Note: the PDK is modified. The flow below ran on IHP SG13G2 with a modified .lib file, in which the cells' delays, pin capacitances and power were randomly rescaled. The results are therefore not those of the original IHP SG13G2. The other PDK files (.lef, .gds, wire RC) are unchanged.

===== src/rtl/mult_div_hilo_if.sv =====
// Request/response bundle between the control unit and the multiply/divide unit:
// operands, MTHI/MTLO writes, status and the HI/LO read-back.
interface mult_div_hilo_if #(
    parameter int WIDTH = 32
);
    logic             start;
    logic [1:0]       op;
    logic [WIDTH-1:0] a;
    logic [WIDTH-1:0] b;
    logic             hi_we;
    logic             lo_we;
    logic [WIDTH-1:0] wr_data;
    logic             busy;
    logic             done;
    logic             div_zero;
    logic [WIDTH-1:0] hi;
    logic [WIDTH-1:0] lo;

    modport master (
        output start, op, a, b, hi_we, lo_we, wr_data,
        input  busy, done, div_zero, hi, lo
    );

    modport slave (
        input  start, op, a, b, hi_we, lo_we, wr_data,
        output busy, done, div_zero, hi, lo
    );
endinterface


===== src/rtl/mult_div_hilo.sv =====
// Multicycle shift-add multiply / restoring divide unit owning the MIPS HI/LO pair.
// Define EARLY_TERM_EN to end multiplies once the remaining multiplier bits are zero.
module mult_div_hilo #(
    parameter int WIDTH = 32
) (
    input  logic           clock,
    input  logic           reset,
    mult_div_hilo_if.slave bus
);
    localparam int CW = $clog2(WIDTH);

    typedef enum logic {IDLE, CALC} state_e;

    state_e             state_q;
    logic [CW-1:0]      cnt_q;
    logic               busy_q, done_q, dz_q;
    logic [WIDTH-1:0]   hi_q, lo_q;
    logic               is_div_q, neg_q, neg_rem_q;
    logic [2*WIDTH-1:0] acc_q, mcand_q;
    logic [WIDTH-1:0]   mplier_q, rem_q, quo_q, dvsr_q;

    logic               signed_op, a_neg, b_neg;
    logic [WIDTH-1:0]   a_mag, b_mag;
    logic [2*WIDTH-1:0] acc_d, prod_res;
    logic [WIDTH:0]     shifted, diff;
    logic [WIDTH-1:0]   rem_d, quo_d, quo_res, rem_res;
    logic               last_iter;

    always_comb begin
        signed_op = ~bus.op[0];
        a_neg     = signed_op & bus.a[WIDTH-1];
        b_neg     = signed_op & bus.b[WIDTH-1];
        a_mag     = a_neg ? -bus.a : bus.a;
        b_mag     = b_neg ? -bus.b : bus.b;

        acc_d     = mplier_q[0] ? acc_q + mcand_q : acc_q;
        // Remainder stays below the divisor, so a non-negative trial fits in WIDTH bits.
        shifted   = {rem_q, quo_q[WIDTH-1]};
        diff      = shifted - {1'b0, dvsr_q};
        rem_d     = diff[WIDTH] ? shifted[WIDTH-1:0] : diff[WIDTH-1:0];
        quo_d     = {quo_q[WIDTH-2:0], ~diff[WIDTH]};

        prod_res  = neg_q ? -acc_d : acc_d;
        quo_res   = neg_q ? -quo_d : quo_d;
        rem_res   = neg_rem_q ? -rem_d : rem_d;

        last_iter = (cnt_q == CW'(WIDTH - 1));
`ifdef EARLY_TERM_EN
        if (!is_div_q && mplier_q[WIDTH-1:1] == '0) begin
            last_iter = 1'b1;
        end
`else
`endif
    end

    // Iteration datapath; contents are don't-care outside CALC, so no reset.
    always_ff @(posedge clock) begin
        if (state_q == IDLE && bus.start) begin
            acc_q    <= '0;
            mcand_q  <= {{WIDTH{1'b0}}, a_mag};
            mplier_q <= b_mag;
            rem_q    <= '0;
            quo_q    <= a_mag;
            dvsr_q   <= b_mag;
        end else if (state_q == CALC) begin
            acc_q    <= acc_d;
            mcand_q  <= {mcand_q[2*WIDTH-2:0], 1'b0};
            mplier_q <= {1'b0, mplier_q[WIDTH-1:1]};
            rem_q    <= rem_d;
            quo_q    <= quo_d;
        end
    end

    always_ff @(posedge clock or negedge reset) begin
        if (!reset) begin
            state_q   <= IDLE;
            cnt_q     <= '0;
            busy_q    <= 1'b0;
            done_q    <= 1'b0;
            dz_q      <= 1'b0;
            hi_q      <= '0;
            lo_q      <= '0;
            is_div_q  <= 1'b0;
            neg_q     <= 1'b0;
            neg_rem_q <= 1'b0;
        end else begin
            done_q <= 1'b0;
            case (state_q)
                IDLE: begin
                    if (bus.start) begin
                        is_div_q  <= bus.op[1];
                        neg_q     <= a_neg ^ b_neg;
                        neg_rem_q <= a_neg;
                        dz_q      <= 1'b0;
                        busy_q    <= 1'b1;
                        cnt_q     <= '0;
                        state_q   <= CALC;
                    end else begin
                        if (bus.hi_we) hi_q <= bus.wr_data;
                        if (bus.lo_we) lo_q <= bus.wr_data;
                    end
                end
                CALC: begin
                    if (is_div_q && dvsr_q == '0) begin
                        dz_q    <= 1'b1;
                        done_q  <= 1'b1;
                        busy_q  <= 1'b0;
                        state_q <= IDLE;
                    end else if (last_iter) begin
                        hi_q    <= is_div_q ? rem_res : prod_res[2*WIDTH-1:WIDTH];
                        lo_q    <= is_div_q ? quo_res : prod_res[WIDTH-1:0];
                        done_q  <= 1'b1;
                        busy_q  <= 1'b0;
                        state_q <= IDLE;
                    end else begin
                        cnt_q <= cnt_q + 1'b1;
                    end
                end
                default: state_q <= IDLE;
            endcase
        end
    end

    assign bus.busy     = busy_q;
    assign bus.done     = done_q;
    assign bus.div_zero = dz_q;
    assign bus.hi       = hi_q;
    assign bus.lo       = lo_q;
endmodule


===== src/flat_wrapper.sv =====
// flat-port wrapper written by rule: the top's interface ports become plain ports
module mult_div_hilo_flat 
#(
    parameter int WIDTH = 32
)
  (clock, reset, bus_start, bus_op, bus_a, bus_b, bus_hi_we, bus_lo_we, bus_wr_data, bus_busy, bus_done, bus_div_zero, bus_hi, bus_lo);
  mult_div_hilo_if #(.WIDTH(WIDTH)) bus_i ();
  input  logic clock;
  input  logic reset;
  input wire logic [$bits(bus_i.start)-1:0] bus_start;
  input wire logic [$bits(bus_i.op)-1:0] bus_op;
  input wire logic [$bits(bus_i.a)-1:0] bus_a;
  input wire logic [$bits(bus_i.b)-1:0] bus_b;
  input wire logic [$bits(bus_i.hi_we)-1:0] bus_hi_we;
  input wire logic [$bits(bus_i.lo_we)-1:0] bus_lo_we;
  input wire logic [$bits(bus_i.wr_data)-1:0] bus_wr_data;
  output wire logic [$bits(bus_i.busy)-1:0] bus_busy;
  output wire logic [$bits(bus_i.done)-1:0] bus_done;
  output wire logic [$bits(bus_i.div_zero)-1:0] bus_div_zero;
  output wire logic [$bits(bus_i.hi)-1:0] bus_hi;
  output wire logic [$bits(bus_i.lo)-1:0] bus_lo;
  assign bus_i.start = bus_start;
  assign bus_i.op = bus_op;
  assign bus_i.a = bus_a;
  assign bus_i.b = bus_b;
  assign bus_i.hi_we = bus_hi_we;
  assign bus_i.lo_we = bus_lo_we;
  assign bus_i.wr_data = bus_wr_data;
  assign bus_busy = bus_i.busy;
  assign bus_done = bus_i.done;
  assign bus_div_zero = bus_i.div_zero;
  assign bus_hi = bus_i.hi;
  assign bus_lo = bus_i.lo;
  mult_div_hilo #(.WIDTH(WIDTH)) u_core (.clock(clock), .reset(reset), .bus(bus_i));
endmodule

===== config.mk =====
export PLATFORM = ihp-sg13g2
export DESIGN_NAME = mult_div_hilo_flat
export DESIGN_NICKNAME = d
export VERILOG_FILES = /design/src/rtl/mult_div_hilo_if.sv /design/src/rtl/mult_div_hilo.sv /design/src/flat_wrapper.sv
export SDC_FILE = /design/constraint.sdc
export NUM_CORES = 1
export LEC_CHECK = 0
export BUFFER_PORTS_ARGS = -buffer_cell sg13g2_buf_2
export CORE_ASPECT_RATIO = 0.75
export CORE_MARGIN = 20
export CORE_UTILIZATION = 63
export CTS_CLUSTER_DIAMETER = 40
export DETAILED_ROUTE_END_ITERATION = 7
export GPL_TIMING_DRIVEN = 1
export LIB_FILES = /design/modified/sg13g2_stdcell_typ_1p20V_25C.lib
export PLACE_DENSITY_LB_ADDON = 0.2
export SLEW_MARGIN = 20
export SYNTH_ARGS = -nofsm -noshare
export SYNTH_HDL_FRONTEND = slang
export SYNTH_SLANG_ARGS = --single-unit

===== constraint.sdc =====
create_clock -name clock -period 4.2 [get_ports clock]
set_input_delay 0.63 -clock clock [delete_from_list [all_inputs] [get_ports clock]]
set_output_delay 0.63 -clock clock [all_outputs]
set_load 0.005 [all_outputs]

===== ihp-sg13g2_excerpts/config.mk =====
# From ihp-sg13g2/config.mk (excerpt)
# The design's config.mk overrides what is set with ?=.
export DONT_USE_CELLS += \
sg13g2_lgcp_1 \
sg13g2_sighold \
sg13g2_slgcp_1 \
sg13g2_dfrbp_2
export IO_PLACER_V ?= Metal2
export IO_PLACER_H ?= Metal3
export MIN_ROUTING_LAYER    ?= Metal2
export MAX_ROUTING_LAYER    ?= Metal5

===== ihp-sg13g2_excerpts/tech.lef =====
# From ihp-sg13g2/lef/sg13g2_tech.lef (excerpt)
LAYER Metal2
  TYPE ROUTING ;
  DIRECTION VERTICAL ;
  PITCH 0.48 ;
  WIDTH 0.20 ;
END Metal2
LAYER Metal3
  TYPE ROUTING ;
  DIRECTION HORIZONTAL ;
  PITCH 0.42 ;
  WIDTH 0.20 ;
END Metal3
LAYER Metal4
  TYPE ROUTING ;
  DIRECTION VERTICAL ;
  PITCH 0.48 ;
  WIDTH 0.20 ;
END Metal4
LAYER Metal5
  TYPE ROUTING ;
  DIRECTION HORIZONTAL ;
  PITCH 0.42 ;
  WIDTH 0.20 ;
END Metal5
# From ihp-sg13g2/lef/sg13g2_stdcell.lef (excerpt)
SITE CoreSite
  CLASS CORE ;
  SIZE 0.48 BY 3.78 ;
END CoreSite

===== ihp-sg13g2_excerpts/setRC.tcl =====
# From ihp-sg13g2/setRC.tcl (excerpt)
# kohm/um and pF/um, for estimates until the routed wires are extracted.
set_layer_rc -layer Metal2 -resistance 2.53519E-03 -capacitance 1.69121E-04
set_layer_rc -layer Metal3 -resistance 1.54329E-03 -capacitance 1.82832E-04
set_layer_rc -layer Metal4 -resistance 6.31424E-04 -capacitance 1.66454E-04
set_layer_rc -layer Metal5 -resistance 6.84051E-04 -capacitance 8.57431E-05
set_wire_rc -signal -resistance 2.07259E-03 -capacitance 1.73072E-04
set_wire_rc -clock -resistance 2.48603E-03 -capacitance 1.44812E-04

===== ihp-sg13g2_excerpts/modified/cells.lib =====
/* Modified .lib (not the original IHP SG13G2 values) */
/* An excerpt, not the whole library; the values are the modified ones that the flow read. Cells:
   for some kinds of gate, the type with the most total area after synthesis (run 1). It also covers
   part of the worst setup path after synthesis (run 1). Delay tables are given for some arcs of
   that path, cut to the rows and columns near its slews and loads. Of an arc's conditions, only
   those that set its delay on the path are kept. Further tables are examples, with their first few
   index points only. Other cells, attributes and tables are omitted. */
/* /design/modified/sg13g2_stdcell_typ_1p20V_25C.lib (modified) */
library (sg13g2_stdcell_typ_1p20V_25C) {
  delay_model : table_lookup;
  capacitive_load_unit (1,pf);
  leakage_power_unit : "1pW";
  time_unit : "1ns";
  voltage_unit : "1V";
  input_threshold_pct_fall : 50;
  input_threshold_pct_rise : 50;
  nom_voltage : 1.2;
  output_threshold_pct_fall : 50;
  output_threshold_pct_rise : 50;
  slew_lower_threshold_pct_fall : 20;
  slew_lower_threshold_pct_rise : 20;
  slew_upper_threshold_pct_fall : 80;
  slew_upper_threshold_pct_rise : 80;
  power_lut_template (POWER_7x7ds1) {
    variable_1 : input_transition_time;
    variable_2 : total_output_net_capacitance;
  }
  lu_table_template (TIMING_DELAY_7x7ds1) {
    variable_1 : input_net_transition;
    variable_2 : total_output_net_capacitance;
  }
  power_lut_template (passive_POWER_7x1ds1) {
    variable_1 : input_transition_time;
  }
  cell (sg13g2_a21o_1) {
    area : 12.7008;
    pin (X) {
      direction : "output";
      function : "((A1*A2)+B1)";
      timing () {
        related_pin : "A2";
        timing_sense : positive_unate;
        timing_type : combinational;
        when : "!B1";
        cell_fall (TIMING_DELAY_7x7ds1) {
          index_1 ("0.0186, 0.0966, 0.174");
          index_2 ("0.001, 0.0234");
          values ( \
            "0.135747, 0.222795", \
            "0.177935, 0.265872", \
            "0.207297, 0.29709" \
          );
        }
      }
    }
    pin (A1) {
      direction : "input";
      capacitance : 0.00282628;
    }
    pin (A2) {
      direction : "input";
      capacitance : 0.00291963;
    }
    pin (B1) {
      direction : "input";
      capacitance : 0.0027369;
    }
  }
  cell (sg13g2_a21oi_1) {
    area : 9.072;
    cell_leakage_power : 88.1473;
    pin (Y) {
      direction : "output";
      function : "!((A1*A2)+B1)";
    }
    pin (A1) {
      direction : "input";
      capacitance : 0.00313448;
    }
    pin (A2) {
      direction : "input";
      capacitance : 0.00317147;
    }
    pin (B1) {
      direction : "input";
      capacitance : 0.00299342;
    }
  }
  cell (sg13g2_and2_1) {
    area : 9.072;
    cell_leakage_power : 78.4377;
    pin (X) {
      direction : "output";
      function : "(A*B)";
      timing () {
        related_pin : "A";
        timing_sense : positive_unate;
        timing_type : combinational;
        cell_rise (TIMING_DELAY_7x7ds1) {
          index_1 ("0.0186, 0.0966");
          index_2 ("0.001, 0.0234, 0.039");
          values ( \
            "0.0742532, 0.151292, 0.200239", \
            "0.110306, 0.188434, 0.237297" \
          );
        }
      }
    }
    pin (A) {
      direction : "input";
      capacitance : 0.00279682;
    }
    pin (B) {
      direction : "input";
      capacitance : 0.00278973;
    }
  }
  cell (sg13g2_buf_1) {
    area : 7.2576;
    cell_leakage_power : 104.801;
    pin (X) {
      direction : "output";
      function : "A";
    }
    pin (A) {
      direction : "input";
      capacitance : 0.00205968;
    }
  }
  cell (sg13g2_buf_2) {
    area : 9.072;
    pin (X) {
      direction : "output";
      function : "A";
      timing () {
        related_pin : "A";
        timing_sense : positive_unate;
        timing_type : combinational;
        cell_rise (TIMING_DELAY_7x7ds1) {
          index_1 ("0.0966, 0.174");
          index_2 ("0.001, 0.0468, 0.078");
          values ( \
            "0.113145, 0.199315, 0.252212", \
            "0.142457, 0.230419, 0.283398" \
          );
        }
      }
    }
    pin (A) {
      direction : "input";
      capacitance : 0.00238353;
    }
  }
  cell (sg13g2_dfrbpq_1) {
    area : 48.9888;
    cell_leakage_power : 342.046;
    pin (Q) {
      direction : "output";
      function : "IQ";
      timing () {
        related_pin : "CLK";
        timing_sense : non_unate;
        timing_type : rising_edge;
        cell_rise (TIMING_DELAY_7x7ds1) {
          index_1 ("0.0186, 0.0966, 0.174");
          index_2 ("0.001, 0.0234");
          values ( \
            "0.157875, 0.223772", \
            "0.195822, 0.262299", \
            "0.221748, 0.288102" \
          );
        }
      }
    }
    pin (CLK) {
      direction : "input";
      capacitance : 0.00204956;
      internal_power () {
        rise_power (passive_POWER_7x1ds1) {
          index_1 ("0.0186, 0.0966, 0.174");
          values ( \
            "0.0082851, 0.00799537, 0.00801517" \
          );
        }
      }
    }
    pin (D) {
      direction : "input";
      capacitance : 0.00105052;
    }
    pin (RESET_B) {
      direction : "input";
      capacitance : 0.00376413;
    }
    ff (IQ,IQN) {
      clear : "RESET_B'";
      clocked_on : "CLK";
      next_state : "D";
    }
  }
  cell (sg13g2_inv_1) {
    area : 5.4432;
    cell_leakage_power : 49.1425;
    pin (Y) {
      direction : "output";
      function : "!(A)";
      timing () {
        related_pin : "A";
        timing_sense : negative_unate;
        timing_type : combinational;
        cell_rise (TIMING_DELAY_7x7ds1) {
          index_1 ("0.0186, 0.0966, 0.174");
          index_2 ("0.001, 0.0234");
          values ( \
            "0.0183026, 0.0755582", \
            "0.0354517, 0.113367", \
            "0.0440188, 0.143317" \
          );
        }
      }
    }
    pin (A) {
      direction : "input";
      capacitance : 0.00215059;
    }
  }
  cell (sg13g2_mux2_1) {
    area : 18.144;
    cell_leakage_power : 189.681;
    pin (X) {
      direction : "output";
      function : "(!S*A0)+(S*A1)";
      timing () {
        related_pin : "A0";
        timing_sense : positive_unate;
        timing_type : combinational;
        cell_rise (TIMING_DELAY_7x7ds1) {
          index_1 ("0.0186, 0.0966, 0.174");
          index_2 ("0.001, 0.0234, 0.039");
          values ( \
            "0.0715415, 0.135491, 0.175688", \
            "0.103701, 0.167952, 0.208236", \
            "0.125585, 0.190644, 0.231058" \
          );
        }
      }
    }
    pin (A0) {
      direction : "input";
      capacitance : 0.00294738;
    }
    pin (A1) {
      direction : "input";
      capacitance : 0.00305769;
    }
    pin (S) {
      direction : "input";
      capacitance : 0.00535333;
    }
  }
  cell (sg13g2_nand2_1) {
    area : 7.2576;
    cell_leakage_power : 46.31;
    pin (Y) {
      direction : "output";
      function : "!(A*B)";
    }
    pin (A) {
      direction : "input";
      capacitance : 0.00256848;
    }
    pin (B) {
      direction : "input";
      capacitance : 0.00265053;
    }
  }
  cell (sg13g2_nand4_1) {
    area : 10.8864;
    pin (Y) {
      direction : "output";
      function : "!(A*B*C*D)";
      timing () {
        related_pin : "D";
        timing_sense : negative_unate;
        timing_type : combinational;
        cell_fall (TIMING_DELAY_7x7ds1) {
          index_1 ("0.0186, 0.0966");
          index_2 ("0.001, 0.0234");
          values ( \
            "0.0821267, 0.258281", \
            "0.107706, 0.287085" \
          );
        }
      }
    }
    pin (A) {
      direction : "input";
      capacitance : 0.00255522;
    }
    pin (B) {
      direction : "input";
      capacitance : 0.0026792;
    }
    pin (C) {
      direction : "input";
      capacitance : 0.00269587;
    }
    pin (D) {
      direction : "input";
      capacitance : 0.00266941;
    }
  }
  cell (sg13g2_nor2_1) {
    area : 7.2576;
    cell_leakage_power : 87.0697;
    pin (Y) {
      direction : "output";
      function : "!(A+B)";
      timing () {
        related_pin : "A";
        timing_sense : negative_unate;
        timing_type : combinational;
        cell_rise (TIMING_DELAY_7x7ds1) {
          index_1 ("0.0186, 0.0966");
          index_2 ("0.001, 0.0234, 0.039");
          values ( \
            "0.039431, 0.162542, 0.246934", \
            "0.061674, 0.191798, 0.276474" \
          );
        }
      }
    }
    pin (A) {
      direction : "input";
      capacitance : 0.0022197;
    }
    pin (B) {
      direction : "input";
      capacitance : 0.00213091;
    }
  }
  cell (sg13g2_o21ai_1) {
    area : 9.072;
    cell_leakage_power : 105.111;
    pin (Y) {
      direction : "output";
      function : "!((A1+A2)*B1)";
      timing () {
        related_pin : "B1";
        timing_sense : negative_unate;
        timing_type : combinational;
        when : "(!A1 * A2)";
        cell_rise (TIMING_DELAY_7x7ds1) {
          index_1 ("0.0966, 0.174");
          index_2 ("0.001, 0.0234, 0.039");
          values ( \
            "0.0489922, 0.144311, 0.196667", \
            "0.0612621, 0.179781, 0.236426" \
          );
        }
      }
      internal_power () {
        related_pin : "B1";
        rise_power (POWER_7x7ds1) {
          index_1 ("0.0186, 0.0966");
          index_2 ("0.001, 0.0234");
          values ( \
            "0.00134639, 0.00175468", \
            "0.00122446, 0.00156704" \
          );
        }
      }
    }
    pin (A1) {
      direction : "input";
      capacitance : 0.00266352;
    }
    pin (A2) {
      direction : "input";
      capacitance : 0.00263907;
    }
    pin (B1) {
      direction : "input";
      capacitance : 0.00253561;
    }
  }
  cell (sg13g2_or3_1) {
    area : 12.7008;
    cell_leakage_power : 91.4423;
    pin (X) {
      direction : "output";
      function : "(A+B+C)";
      timing () {
        related_pin : "B";
        timing_sense : positive_unate;
        timing_type : combinational;
        cell_rise (TIMING_DELAY_7x7ds1) {
          index_1 ("0.0186, 0.0966");
          index_2 ("0.001, 0.0234");
          values ( \
            "0.0458357, 0.0952032", \
            "0.0746253, 0.124454" \
          );
        }
      }
    }
    pin (A) {
      direction : "input";
      capacitance : 0.00274988;
    }
    pin (B) {
      direction : "input";
      capacitance : 0.00267929;
    }
    pin (C) {
      direction : "input";
      capacitance : 0.00254726;
    }
  }
  cell (sg13g2_tiehi) {
    area : 7.2576;
    cell_leakage_power : 44.1302;
    pin (L_HI) {
      direction : "output";
      function : "1";
    }
  }
  cell (sg13g2_xnor2_1) {
    area : 14.5152;
    cell_leakage_power : 204.505;
    pin (Y) {
      direction : "output";
      function : "!(A^B)";
      internal_power () {
        related_pin : "B";
        rise_power (POWER_7x7ds1) {
          index_1 ("0.0186, 0.0966");
          index_2 ("0.001, 0.0234, 0.039");
          values ( \
            "0.00731829, 0.00728787, 0.00712184", \
            "0.00700807, 0.00715311, 0.00711787" \
          );
        }
      }
    }
    pin (A) {
      direction : "input";
      capacitance : 0.00505961;
    }
    pin (B) {
      direction : "input";
      capacitance : 0.00457948;
    }
  }
  cell (sg13g2_xor2_1) {
    area : 14.5152;
    pin (X) {
      direction : "output";
      function : "(A^B)";
      timing () {
        related_pin : "B";
        timing_sense : positive_unate;
        timing_type : combinational;
        when : "!A";
        cell_rise (TIMING_DELAY_7x7ds1) {
          index_1 ("0.0186, 0.0966, 0.174");
          index_2 ("0.001, 0.0234");
          values ( \
            "0.0965679, 0.262318", \
            "0.136967, 0.305518", \
            "0.164434, 0.333083" \
          );
        }
      }
    }
    pin (A) {
      direction : "input";
      capacitance : 0.00517074;
    }
    pin (B) {
      direction : "input";
      capacitance : 0.00462205;
    }
  }
}

Results with the modified .lib:
# ---- Word-level counts from Yosys, hierarchy flattened
# Cells that the tools add are included.
dict set report word_totals {
  reg_bits 332
  in_bits 103
  out_inout_bits 67
  wordCells 94
}
dict set report op_classes {
  n_addsub 8
  eq_ne 10
  n_mux 43
  n_bitwise 6
  n_reduce_logical 10
}
# cell count
set ops {}
lappend ops {{$mux 32} 21}
lappend ops {{$mux 64} 2}
lappend ops {{$neg 32->32} 4}
lappend ops {{$pmux 32 s2} 2}
lappend ops {{$add 64x64->64} 1}
lappend ops {{$neg 64->64} 1}
lappend ops {{$sub 33x32->33} 1}
lappend ops {{$logic_not 32->1} 1}
lappend ops {{$ne 2x2->1 const B} 8}
lappend ops {{$mux 5} 3}
lappend ops {{$mux 1} 11}
lappend ops {{$pmux 5 s2} 1}
lappend ops {{$reduce_and 4->1} 2}
lappend ops {{$pmux 1 s2} 3}
lappend ops {{$reduce_and 2->1} 3}
lappend ops {{$add 5x1->5 const B} 1}
lappend ops {{$eq 5x5->1 const B} 1}
lappend ops {{$ne 3x3->1 const B} 1}
lappend ops {{$not 1->1} 3}
lappend ops {{$reduce_and 3->1} 1}
lappend ops {{$and 1x1->1} 2}
lappend ops {{$logic_and 1x1->1} 2}
lappend ops {{$reduce_bool 2->1} 1}
lappend ops {{$xor 1x1->1} 1}

# ---- Longest topological paths before layout
# Gate-level depths: netlist (run 1).
dict set report depth {
  depth_word 8
  ltp_mapped 30
  ltp_nobuf 19
}

# ---- Worst setup path after synthesis (run 1)
# OpenSTA, ideal clock, no wires.
dict set report synth_path {
  path_type {register -> register}
  startpoint {reg u_core.acc_q[1]}
  endpoint {reg u_core.hi_q[29], in the netlist u_core.bus.hi[29]}
  setup_ps 123
  arrival_time_ps 3738
  t_required_ps 4077
  path_slack_ps 339
  path_stages_with_launch 28
  path_buffers 8
  period_less_slack_ps 3861
  cell_sequence {dfrbpq_1 -> buf_16 -> a22oi_1 -> o21ai_1 -> buf_8 -> a21oi_2 -> a221oi_1 -> buf_4 -> a221oi_1 -> buf_4 -> o21ai_1 -> buf_8 -> a221oi_1 -> buf_4 -> nand2b_2 -> buf_8 -> a221oi_1 -> o21ai_1 -> a221oi_1 -> buf_2 -> or3_1 -> nand4_1 -> o21ai_1 -> xor2_1 -> nand4_1 -> o21ai_1 -> a22oi_1 -> a21o_1}
}
dict set report synth_via {
  elab_chain_cells 8
}
# item line_no
set synth_lines {}
lappend synth_lines {{start, declared} mult_div_hilo.sv:19} ;# logic [2*WIDTH-1:0] acc_q, mcand_q;
lappend synth_lines {{start signal, assigned} mult_div_hilo.sv:59} ;# acc_q <= '0;
lappend synth_lines {{start signal, assigned} mult_div_hilo.sv:66} ;# acc_q <= acc_d;
lappend synth_lines {{$add 64x64->64} mult_div_hilo.sv:36} ;# acc_d = mplier_q[0] ? acc_q + mcand_q : acc_q;
lappend synth_lines {{$mux 64 *} mult_div_hilo.sv:36}
lappend synth_lines {{$neg 64->64} mult_div_hilo.sv:43} ;# prod_res = neg_q ? -acc_d : acc_d;
lappend synth_lines {{$mux 64 *} mult_div_hilo.sv:43}
lappend synth_lines {{$mux 32 *} mult_div_hilo.sv:110} ;# hi_q <= is_div_q ? rem_res : prod_res[2*WIDTH-1:WIDTH];
lappend synth_lines {{$mux 32 *} mult_div_hilo.sv:109} ;# end else if (last_iter) begin
lappend synth_lines {{$mux 32 *} mult_div_hilo.sv:104} ;# if (is_div_q && dvsr_q == '0) begin
lappend synth_lines {{$pmux 32 s2 *} mult_div_hilo.sv:88} ;# case (state_q)
lappend synth_lines {{end signal, assigned} mult_div_hilo.sv:99} ;# if (bus.hi_we) hi_q <= bus.wr_data;
lappend synth_lines {{end signal, assigned} mult_div_hilo.sv:110}
lappend synth_lines {{end, declared} mult_div_hilo.sv:17} ;# logic [WIDTH-1:0] hi_q, lo_q;
# Mark *: on every way between the ends. The rest lies on a longest branch, timed or not. The select of a mux whose other input is x is not followed.
# A chain may end at the register's enable or synchronous reset.

# ---- Worst setup path in the final report (run 1)
dict set report layout_path {
  startpoint {reg u_core.acc_q[5]}
  endpoint {reg u_core.hi_q[29], in the netlist u_core.bus.hi[29]}
}
# Same word-level chain as after synthesis.

# ---- The excerpt's cells in the synthesized netlist (run 1)
# cell count total_area_um2
set synth_cell_usage {}
lappend synth_cell_usage {dfrbpq_1 332 16264.3}
lappend synth_cell_usage {o21ai_1 473 4291.1}
lappend synth_cell_usage {xnor2_1 252 3657.8}
lappend synth_cell_usage {nand2_1 461 3345.8}
lappend synth_cell_usage {buf_1 435 3157.1}
lappend synth_cell_usage {nor2_1 332 2409.5}
lappend synth_cell_usage {a21oi_1 199 1805.3}
lappend synth_cell_usage {xor2_1 99 1437.0}
lappend synth_cell_usage {a21o_1 110 1397.1}
lappend synth_cell_usage {inv_1 224 1219.3}
lappend synth_cell_usage {mux2_1 47 852.8}
lappend synth_cell_usage {nand4_1 64 696.7}
lappend synth_cell_usage {buf_2 72 653.2}
lappend synth_cell_usage {and2_1 67 607.8}
lappend synth_cell_usage {or3_1 34 431.8}
lappend synth_cell_usage {tiehi 1 7.3}
lappend synth_cell_usage {{other types (21)} 882 9542.5}
lappend synth_cell_usage {total 4084 51776.2}

# ---- Slew, load and delay along the worst setup path after synthesis (run 1)
# OpenSTA, ideal clock, no wires.
dict set report synth_path_start {
  path_type {register -> register}
  launch_clk_at_ns 0.0000
}
# cell pins edges input_transition_ns fanout output_load_pF arc_delay_ns
set synth_path_arcs {}
lappend synth_path_arcs {dfrbpq_1 {CLK -> Q} {rise -> rise} 0.0000 1 0.0158 0.1922}
lappend synth_path_arcs {buf_16 {A -> X} {rise -> rise} 0.0746 8 0.0284 0.1071}
lappend synth_path_arcs {a22oi_1 {A1 -> Y} {rise -> fall} 0.0286 3 0.0076 0.1038}
lappend synth_path_arcs {o21ai_1 {A1 -> Y} {fall -> rise} 0.0958 1 0.0079 0.1418}
lappend synth_path_arcs {buf_8 {A -> X} {rise -> rise} 0.1158 7 0.0236 0.1317}
lappend synth_path_arcs {a21oi_2 {A1 -> Y} {rise -> fall} 0.0360 2 0.0062 0.0723}
lappend synth_path_arcs {a221oi_1 {B2 -> Y} {fall -> rise} 0.0552 1 0.0035 0.1936}
lappend synth_path_arcs {buf_4 {A -> X} {rise -> rise} 0.1552 5 0.0130 0.1755}
lappend synth_path_arcs {a221oi_1 {A2 -> Y} {rise -> fall} 0.0446 1 0.0032 0.1030}
lappend synth_path_arcs {buf_4 {A -> X} {fall -> fall} 0.0923 6 0.0168 0.1318}
lappend synth_path_arcs {o21ai_1 {A1 -> Y} {fall -> rise} 0.0366 1 0.0079 0.1197}
lappend synth_path_arcs {buf_8 {A -> X} {rise -> rise} 0.1176 8 0.0257 0.1334}
lappend synth_path_arcs {{[4 not listed]} -- -- -- -- -- --}
lappend synth_path_arcs {a221oi_1 {B2 -> Y} {fall -> rise} 0.0289 3 0.0078 0.2314}
lappend synth_path_arcs {o21ai_1 {A2 -> Y} {rise -> fall} 0.2236 3 0.0090 0.1250}
lappend synth_path_arcs {a221oi_1 {A1 -> Y} {fall -> rise} 0.0848 1 0.0024 0.1940}
lappend synth_path_arcs {buf_2 {A -> X} {rise -> rise} 0.1378 6 0.0160 0.1572}
lappend synth_path_arcs {or3_1 {B -> X} {rise -> rise} 0.0585 1 0.0028 0.0645}
lappend synth_path_arcs {nand4_1 {D -> Y} {rise -> fall} 0.0186 1 0.0026 0.0946}
lappend synth_path_arcs {o21ai_1 {A1 -> Y} {fall -> rise} 0.0733 1 0.0047 0.1109}
lappend synth_path_arcs {xor2_1 {B -> X} {rise -> rise} 0.0851 4 0.0134 0.2239}
lappend synth_path_arcs {nand4_1 {B -> Y} {rise -> fall} 0.1789 3 0.0071 0.1682}
lappend synth_path_arcs {o21ai_1 {B1 -> Y} {fall -> rise} 0.1293 1 0.0033 0.0648}
lappend synth_path_arcs {a22oi_1 {A2 -> Y} {rise -> fall} 0.0735 1 0.0029 0.1053}
lappend synth_path_arcs {a21o_1 {A2 -> X} {fall -> fall} 0.0729 1 0.0011 0.1653}
dict set report synth_path_end {
  arrival_time_ns 3.7382
  t_required_ns 4.0773
  path_slack_ns 0.3391
}

Results with the modified .lib:
==> summary.md, run 1 <==
| Metric | Value |
|---|---|
| Status | `finished with violations` |
| Failing checks | `fanout limit` |
| TritonCTS clock tree | `done` |
| CORE AREA | `80000 sq um` |
| Final setup margin | `41.4 ps` |
| Most common cell on crit path | `a221oi_1` |
| Sw power | `9.32 mW` |
| Worst-Margin Slew | `587 ps` |
| Clock latency on the worst-skew pair | `390 ps` |
| FF+latch count, synth | `332` |
| Hold_ws | `276 ps` |
| Most frequent cells after synthesis | `473 x o21ai_1, 461 x nand2_1, 435 x buf_1` |
| DRC viols | `0` |
| Die X | `371 um` |
| RSZ-0062 raised after global routing | `yes` |
| # IOs | `170` |
| Clk slew on worst S/H paths | `30 ps` |
| CP startpoint kind | `flop` |
| WP data arrival | `4420 ps` |
| Top post-synthesis cells by area | `dfrbpq_1 31%, o21ai_1 8.3%, xnor2_1 7.1%` |
| Crit-path max FO | `8` |
| Switching share of total power | `43.8%` |
| Vias in the first global route | `28407` |
| Die Ht | `288 um` |
| Setup Slack @ Placement | `77.4 ps` |
| CTS Buffer Depth | `3` |
| Filler cells | `3774` |
| Sequential power share | `28.0%` |
| Gr usage total | `15.3%` |
| TritonCTS Buffers | `81` |
| Synth-to-layout area growth | `13.1%` |
| Peak VDD IR | `0.00990 V` |
| Row Count | `64` |
| Htree depth | `4` |
| Skew final | `9.57 ps` |
| First-pass GRT wire length | `194000 um` |
| Yosys top cell area share | `31.4%` |
| Post-layout min period | `4160 ps` |
| F_max | `0.240 GHz` |
| Root buf cell | `buf_16` |
| Vias/cell | `6.57` |
| Drt total wl | `130000 um` |
| Avg Cell Area, Syn | `12.7 sq um` |
| Placed insts | `4354` |
| Initial Utilization | `64.7%` |
| Max stage delay on crit path | `320 ps` |
| Antenna Nets Post-Route | `0` |
| Fin crit share | `99.0%` |
| Vias | `29737` |
| Final Hold Violating Endpoints | `0` |
| Final core occ | `73.2%` |
| PwrDens | `364 nW/um^2` |
| Power share of the combinational group | `51.7%` |
| Final setup fails | `0` |
| Hold WC Path Type | `flop to flop` |
| Final Max Tran Viols | `0` |
| Maxcap violations | `0` |
| Buffers on Ports | `169` |
| Area of the die | `107000 sq um` |
| First-pass detailed-route iteration total | `7` |
| Pin count of the biggest net entering global routing | `17` |
| Worst path slowest cell | `a221oi_1` |
| Layout Cells excl Fill | `4528` |
| Slew HR | `76.6%` |
| Area of the multi-input gates | `30000 sq um` |
| Initial antenna violation count | `0` |
| ANT cells | `0` |
| Sink Count | `332` |
| Seq/Total Area, Yosys | `31.4%` |
| Worst setup EP type | `flop` |
| Grt ovf | `0` |
| Mapped Cells | `4084` |
| Leakage power | `1340 nW` |
| Hpwl dp | `106000 um` |
| DRT iter0 DRCs | `2235` |
| Dominant cell type by area after synthesis | `dfrbpq_1` |
| Most common cell in the synthesized netlist | `o21ai_1` |
| Netlist cell types | `37` |
| Routed WL per cell | `28.8 um` |
| Worst-path cell chain | `nor2_1 -> a221oi_1 -> buf_2 -> o21ai_1 -> a221oi_1 -> a221oi_1 -> buf_4 -> o21ai_1 -> buf_8 -> a21oi_2 -> a21o_2 -> a221oi_1 -> buf_1 -> o21ai_1 -> a221oi_1 -> buf_2 -> nor2_1 -> xnor2_1 -> and3_1 -> nor3_2 -> nand4_1 -> o21ai_1 -> a22oi_1 -> a21o_1` |
| Synth Flop Type | `dfrbpq_1` |
| Gpl congestion | `0.572` |
| Clock power frac | `20.3%` |
| WS Path Type | `flop to flop` |
| Hold buffer count at CTS | `0` |
| Worst path required time | `4470 ps` |
| Final nets | `4587` |
| Int Pwr | `12.0 mW` |
| N_taps | `0` |
| FF+latch area | `16300 sq um` |
| Max-fanout violation count | `1` |
| YS warnings | `1` |
| Share of layout cells above drive strength 1 | `7.82%` |
| Synth Cell Area | `51800 sq um` |
-- stage by stage --
stage	instance area, sq um	TNS (ps)	power [mW]
final	58500	0	21.3
after global routing	58500	-889	22.6
after CTS	58000	0	20.7
after detailed placement	53600	0	16.3
after global placement	53600	0	16.1
after floorplan	53600	0	13.2
-- path summary, 6_finish.rpt --
check,startpoint,cells past startpoint,endpoint,slack (ps)
max,u_core.acc_q[5],24,u_core.bus.hi[29],40
min,u_core.mplier_q[24],2,u_core.mplier_q[23],280
max reg2reg,u_core.acc_q[5],24,u_core.bus.hi[29],40
min reg2reg,u_core.mplier_q[24],2,u_core.mplier_q[23],280
max in group asynchronous,reset,4,u_core.bus.lo[26],2680
min in group asynchronous,reset,1,u_core.bus.hi[0],490
-- flip-flops by register name, indices dropped and copies added, names as in the netlist --
signal	cells
u_core.state_q	1
u_core.is_div_q	1
u_core.rem_q	32
u_core.cnt_q	5
u_core.mcand_q	64
u_core.neg_q	1
u_core.mplier_q	32
u_core.neg_rem_q	1
u_core.bus.done	1
u_core.bus.lo	32
u_core.quo_q	32
u_core.bus.div_zero	1
u_core.bus.hi	32
u_core.acc_q	64
u_core.bus.busy	1
u_core.dvsr_q	32
-- power by group through the flow --
stage	registers [mW]	logic, mW	clock network [mW]
after floorplan	5.00	8.20	0
after global placement	5.89	10.2	0
after detailed placement	5.92	10.4	0
after CTS	5.91	10.5	4.33
after global routing	6.09	12.0	4.47
final	5.96	11.0	4.33
-- critical path, delay by kind of cell, from the launching register on --
family | cells | cell delay [ps]
AO/OA/AOI/OAI | 13 | 2170
buffers and inverters | 5 | 830
AND/OR/NAND/NOR | 5 | 630
flip-flops | 1 | 220
XOR/XNOR | 1 | 170
-- kinds of logic (layout without fill, tap and decap cells) --
family	Yosys count	after routing	share of synthesized area [%]
XOR/XNOR	351	351	9.84
AND/OR/NAND/NOR	1589	1589	26.6
other	1	256	0.0140
flip-flops	332	332	31.4
AO/OA/AOI/OAI	998	998	19.6
multiplexers	47	47	1.65
buffers and inverters	766	955	10.9
-- metal layers --
| layer | part of all wire [%] | wire (um) | up-vias | GRT usage, % |
|---|---|---|---|---|
| Metal5 | 0.84 | 1090 | - | 0.359 |
| Metal4 | 8.0 | 10500 | 86 | 1.33 |
| Metal3 | 46 | 60500 | 1394 | 26.2 |
| Metal2 | 45 | 58400 | 13705 | 34.0 |
| Metal1 | - | - | 14552 | - |
-- cell type report --
cell class | count | area share [%]
clock buffer | 100 | 7.15
clock inverter | 27 | 0.372
inverter | 226 | 2.11
multi-input combinational | 2985 | 51.3
sequential | 332 | 27.8
tie | 256 | 3.17
timing repair buffer | 602 | 8.10
-- timing repair --
item | in CTS | in global routing
gates resized for setup | 0 | 39
setup endpoints to repair | 0 | 33
setup buffers | 0 | 48
endpoints found under the hold margin | 0 | 0
-- cells in the final DEF, fill, tap and decap left out, types with 79 or more instances in the layout --
master,synthesis,layout
a22oi_1,130,130
buf_16,2,84
nand2_1,461,459
dfrbpq_1,332,321
a221oi_1,83,83
o21ai_1,473,473
inv_1,224,232
nand3_1,135,135
nor3_1,139,137
tiehi,1,256
a21oi_1,199,196
nand2b_1,79,79
buf_1,435,409
a21o_1,110,108
nor2_1,332,330
xnor2_1,252,252
buf_2,72,190
xor2_1,99,99
(Power assumes the default switching activity.)
==> run 2: changes to the inputs <==
- CORE_MARGIN: 20 -> not set
- clock period: 4.2 -> 4 ns (I/O delays scaled with it)
Results with the modified .lib:
==> run 2 against run 1 <==
Effect of this change: the run ends with fanout limit, setup timing unresolved; non-clock buffer count grew 90; combinational power up 9%; flip-flop and latch count did not move; sequential power is 4.2% higher; critical path depth rose by 2; wire length grew 3.3%; via count is 2.1% higher; clock-buffer cell count up 11; sequential share of layout area down 0.79 points; largest cell class unchanged; highest routed layer unchanged.
==> summary.md, run 2 (synthesized netlist as in run 1, its figures left out) <==
| Metric | Value |
|---|---|
| ANT cells | `0` |
| Peak VDD IR | `0.0130 V` |
| PwrDens | `389 nW/um^2` |
| TritonCTS clock tree | `done` |
| Switching share of total power | `43.4%` |
| CTS Buffer Depth | `3` |
| Placed Area | `54100 sq um` |
| Pin count of the biggest net entering global routing | `17` |
| Failing checks | `fanout limit, setup timing` |
| Crit-path max FO | `5` |
| TritonCTS Buffers | `83` |
| Initial antenna violation count | `0` |
| Commonest cells after routing, fill and taps aside | `487 x buf_1, 473 x o21ai_1, 457 x nand2_1` |
| First-pass GRT wire length | `199000 um` |
| Routed wl Metal4 | `12100 um` |
| Regs by FF count | `u_core.acc_q x64, u_core.mcand_q x64` |
| Sink Count | `332` |
| Gpl congestion | `0.604` |
| Vias | `30369` |
| Final Hold Violating Endpoints | `0` |
| Placed insts | `4421` |
| F_max | `0.233 GHz` |
| Status | `finished with violations` |
| Root buf cell | `buf_16` |
| Fin crit share | `107%` |
| Hold buffer count at CTS | `0` |
| Most common cell after layout, fill and taps aside | `buf_1` |
| Final Max Tran Viols | `0` |
| Leakage power | `1350 nW` |
| Power share of the combinational group | `51.3%` |
| Metal2 WL | `59900 um` |
| DRC viols | `0` |
| Gr usage total | `16.2%` |
| CP startpoint kind | `flop` |
| Worst setup EP type | `flop` |
| Drt total wl | `135000 um` |
| Initial Utilization | `63.7%` |
| Worst path required time | `4260 ps` |
| Metal3 WL | `61800 um` |
| RSZ-0062 raised after global routing | `yes` |
| Synth-to-layout area growth | `16.3%` |
| Sw power | `10.2 mW` |
| Maxcap violations | `0` |
| WP data arrival | `4550 ps` |
| Register-to-Register Setup Slack | `-290 ps` |
| Antenna Nets Post-Route | `0` |
| Final nets | `4679` |
| Row Count | `65` |
| Share of layout cells above drive strength 1 | `8.91%` |
| Clock latency on the worst-skew pair | `400 ps` |
| Clock power frac | `22.2%` |
| Hpwl dp | `107000 um` |
| Area of the die | `104000 sq um` |
| Die Ht | `283 um` |
| Sequential power share | `26.5%` |
| Skew final | `18.0 ps` |
| Finished Cell Area | `60200 sq um` |
| TNS Setup | `-2780 ps` |
| Buffers on Ports | `169` |
| Post-layout min period | `4290 ps` |
| Slew HR | `72.2%` |
| Int Pwr | `13.3 mW` |
| Die X | `366 um` |
| Vias in the first global route | `28717` |
| Worst-Margin Slew | `696 ps` |
| DRT iter0 DRCs | `2735` |
| Hold WC Path Type | `flop to flop` |
| # IOs | `170` |
| Final setup fails | `20` |
| First-pass detailed-route iteration total | `6` |
| Htree depth | `4` |
| Hold_ws | `278 ps` |
| Max-fanout violation count | `1` |
| Routed WL per cell | `29.1 um` |
| Layout Cells excl Fill | `4633` |
| Final setup margin | `-286 ps` |
| WS Path Type | `flop to flop` |
| Clk slew on worst S/H paths | `30 ps` |
| Vias/cell | `6.55` |
| Grt ovf | `0` |
| CORE AREA | `81300 sq um` |
| N_taps | `0` |
==> run 2: changes by cell type in the layout (fill, tap and decap cells not counted), moves of 3 or more <==
cell | previous run | this run
nor3_2 | 3 | 10
a21oi_1 | 196 | 179
nor2_1 | 330 | 323
buf_1 | 409 | 487
buf_16 | 84 | 103
dfrbpq_1 | 321 | 324
nor3_1 | 137 | 130
inv_2 | 11 | 14
a21oi_2 | 6 | 23
nor2_2 | 3 | 10
inv_4 | 10 | 13
buf_2 | 190 | 193
dfrbpq_2 | 11 | 8
==> run 2: area by class of cell <==
| class | count | area, sq um |
|---|---|---|
| Tie cell | 256 | 1860 |
| Timing Repair Buffer | 692 | 5530 |
| Clock buffer | 111 | 4860 |
| Fill cell | 3765 | 21000 |
| Inverter | 226 | 1230 |
| Sequential cell | 332 | 16300 |
| Multi-Input combinational cell | 2985 | 30200 |
| Clock inverter | 31 | 261 |
==> run 2: worst max-delay path: stages, from the launching register on <==
cell and delay (ps):
dfrbpq_2 190, a22oi_1 130, o21ai_1 170, a21oi_2 140, a221oi_1 240, buf_2 170
a221oi_1 140, buf_8 150, o21ai_1 110, buf_4 180, a221oi_1 110, buf_2 160
nand2b_2 130, a221oi_1 280, buf_1 190, o21ai_1 60, a221oi_1 250, buf_2 190
or3_1 60, nand4_1 130, o21ai_1 160, xor2_1 200, nand4_1 180, buf_2 160
nand2_2 40, xor2_1 160, o21ai_1 70
==> run 2: repair_timing <==
item	4_1_cts	5_1_grt
setup endpoints to repair	8	45
cloned	0	0
pin swaps	19	66
resized for setup	9	75
setup buffers	18	55
==> run 2: path summary, 6_finish.rpt <==
path	from	end	depth (start not counted)
min in group asynchronous	reset	u_core.bus.lo[0]	2
hold / removal	u_core.mplier_q[1]	u_core.mplier_q[0]	2
setup reg to reg	u_core.mcand_q[1]	u_core.bus.hi[30]	26
hold reg to reg	u_core.mplier_q[1]	u_core.mplier_q[0]	2
max in group asynchronous	reset	u_core.bus.lo[27]	4
setup / recovery	u_core.mcand_q[1]	u_core.bus.hi[30]	26
==> run 2: per-layer routing <==
metal,GRT usage (%),share of wire [%],up-vias
Metal2,36.2,44,13880
Metal4,1.55,9.0,85
Metal3,27.7,46,1650
Metal1,-,-,14754
Metal5,0.195,0.64,-
==> run 2: per-stage QoR <==
stage,utilization (%),worst slack (ps),power [mW]
2_1_floorplan,-,139,13.9
3_3_place_gp,66.6,20.7,17.0
3_5_place_dp,66.6,-84.8,17.3
4_1_cts,73.1,-16.8,22.7
5_1_grt,74.1,-562,24.8
6_report,74.1,-286,23.4
==> run 2: power groups by stage <==
stage	Clock [mW]	Combinational [mW]	Sequential (mW)
global placement	0	10.9	6.14
detailed placement	0	11.1	6.18
CTS	5.18	11.3	6.16
floorplan	0	8.61	5.25
finish	5.20	12.0	6.21
global route	5.34	13.1	6.34
==> run 3: changes to the inputs <==
==> constraint.sdc (replaced) <==
create_clock -name clock -period 4 [get_ports clock]
set_input_delay 0.4 -clock clock [delete_from_list [all_inputs] [get_ports clock]]
set_output_delay 0.4 -clock clock [all_outputs]
set_load 0.005 [all_outputs]
Results with the modified .lib:
==> run 3 against run 2 <==
Effect of this change: clock skew shrank 7.8 ps; power shrank 0.67%; the run ends with fanout limit unresolved; clock power shrank 2%; critical endpoint is now u_core.bus.hi[31]; non-clock buffer count shrank 47; critical path type unchanged.
==> summary.md, run 3 (synthesized netlist as in run 1, its figures left out) <==
| Metric | Value |
|---|---|
| Max-fanout violation count | `1` |
| Crit-path max FO | `5` |
| Final Hold Violating Endpoints | `0` |
| TNS Setup | `0 ps` |
| Final setup fails | `0` |
| WP data arrival | `4260 ps` |
| # IOs | `170` |
| Row Count | `65` |
| Synth-to-layout area growth | `15.1%` |
| Worst path required time | `4260 ps` |
| DRT iter0 DRCs | `2597` |
| Worst R2R Start | `u_core.mcand_q[9]` |
| First-pass GRT wire length | `198000 um` |
| Vias in the first global route | `28587` |
| Filler cells | `3834` |
| Slew HR | `67.4%` |
| CTS Buffer Depth | `3` |
| Worst setup EP type | `flop` |
| RSZ-0062 raised after global routing | `yes` |
| Sink Count | `332` |
| PwrDens | `390 nW/um^2` |
| Initial antenna violation count | `0` |
| TritonCTS Buffers | `82` |
| N_taps | `0` |
| Hold Path Depth | `3` |
| Leakage power | `1370 nW` |
| R2r worst-path depth | `23` |
| Failing checks | `fanout limit` |
| Status | `finished with violations` |
| Regs by FF count | `u_core.acc_q x64, u_core.mcand_q x64` |
| Commonest cells after routing, fill and taps aside | `473 x o21ai_1, 458 x nand2_1, 437 x buf_1` |
| Final Max Tran Viols | `0` |
| Routed WL per cell | `29.3 um` |
| Area of the die | `104000 sq um` |
| Vias | `30369` |
| Skew final | `10.2 ps` |
| Most common cell after layout, fill and taps aside | `o21ai_1` |
| Worst path slowest cell | `xnor2_1` |
| FF+latch area | `16300 sq um` |
| Most common cell on crit path | `o21ai_1` |
| Hold buffer count at CTS | `0` |
| ANT cells | `0` |
| Fin crit share | `99.8%` |
| Clock latency on the worst-skew pair | `390 ps` |
| Hold WC Path Type | `input port to flop` |
| Max stage delay on crit path | `310 ps` |
| Gpl congestion | `0.603` |
| Crit. path cell count | `23` |
| Worst-path cell chain | `buf_8 -> buf_1 -> a22oi_1 -> o21ai_1 -> a221oi_1 -> or3_1 -> and3_2 -> o21ai_1 -> a221oi_1 -> buf_2 -> o21ai_1 -> and3_1 -> o21ai_1 -> a21oi_1 -> o21ai_1 -> a21o_1 -> a21oi_1 -> xnor2_1 -> nand4_1 -> buf_2 -> nor2_2 -> mux2_1 -> o21ai_1` |
| Worst hold start | `bus_op[1]` |
| Area of the multi-input gates | `30100 sq um` |
| Drt total wl | `134000 um` |
| Total power | `23.3 mW` |
| DRC viols | `0` |
| First-pass detailed-route iteration total | `6` |
| Final nets | `4631` |
| Post-layout min period | `3990 ps` |
| Die X | `366 um` |
| Worst setup path start | `u_core.mcand_q[9]` |
| F_max | `0.250 GHz` |
| Share of layout cells above drive strength 1 | `8.40%` |
| Vias/cell | `6.62` |
| Hpwl dp | `107000 um` |
| Worst-Margin Slew | `817 ps` |
| Htree depth | `4` |
| CP delay by family, top | `compound AO/OA/AOI/OAI gates` |
| Critical path buffer and inverter count | `4` |
| TritonCTS clock tree | `done` |
| Grt ovf | `0` |
| Peak VDD IR | `0.0110 V` |
| CP startpoint kind | `flop` |
| Clk slew on worst S/H paths | `30 ps` |
| Gr usage total | `16.1%` |
| Initial Utilization | `63.7%` |
| Maxcap violations | `0` |
| CORE AREA | `81300 sq um` |
| Pin count of the biggest net entering global routing | `17` |
| Root buf cell | `buf_16` |
| Antenna Nets Post-Route | `0` |
| Die Ht | `283 um` |
| WS Path Type | `flop to flop` |
| Buffers on Ports | `169` |
-- run 3: final timing paths --
path                                      to  slack (ps)
hold / removal               u_core.is_div_q         210
max in group asynchronous  u_core.bus.lo[26]        2700
hold reg to reg            u_core.bus.hi[18]         280
min in group asynchronous   u_core.bus.lo[6]         280
setup / recovery           u_core.bus.hi[31]           7
setup reg to reg           u_core.bus.hi[31]           7
-- run 3: power by group --
part | internal (mW) | switching, mW
Sequential | 5.03 | 1.18
Combinational | 4.32 | 7.62
Clock | 3.79 | 1.30
-- run 3: layout make-up --
class / count / share of cell area [%]
clock buffers: 110 / 8.01
clock inverters: 31 / 0.387
inverters: 226 / 2.07
multi-input cells: 2985 / 50.5
flip-flops and latches: 332 / 27.3
tie cells: 256 / 3.12
repair buffers: 645 / 8.66
-- run 3: per-stage QoR --
stage	utilization [%]	cells	instance area, sq um	hold WS [ps]	setup slack [ps]
after floorplan	-	4339	53600	261	139
after global placement	66.4	4403	54000	266	0.629
after detailed placement	66.4	4403	54000	271	-99.9
after CTS	72.7	4553	59100	159	11.7
after global routing	73.4	4585	59600	165	-288
final	73.4	4585	59600	213	6.80
-- run 3: tightest hold or removal path, cell delays in order --
cell and delay [ps]:
buf_2 90, nand2_1 40, o21ai_1 40
-- run 3: timing repair --
item | 4_1_cts | 5_1_grt
resized for setup | 5 | 57
setup endpoints to repair | 15 | 39
setup buffers | 9 | 33
pin swaps | 9 | 65
gates cloned | 0 | 0
-- run 3: per-layer routing --
metal | global-route usage [%] | vias to the layer above | routed length, um
Metal1 | - | 14658 | -
Metal2 | 35.9 | 14048 | 60600
Metal3 | 28.0 | 1604 | 62600
Metal4 | 1.08 | 59 | 10800
Metal5 | 0 | - | 431
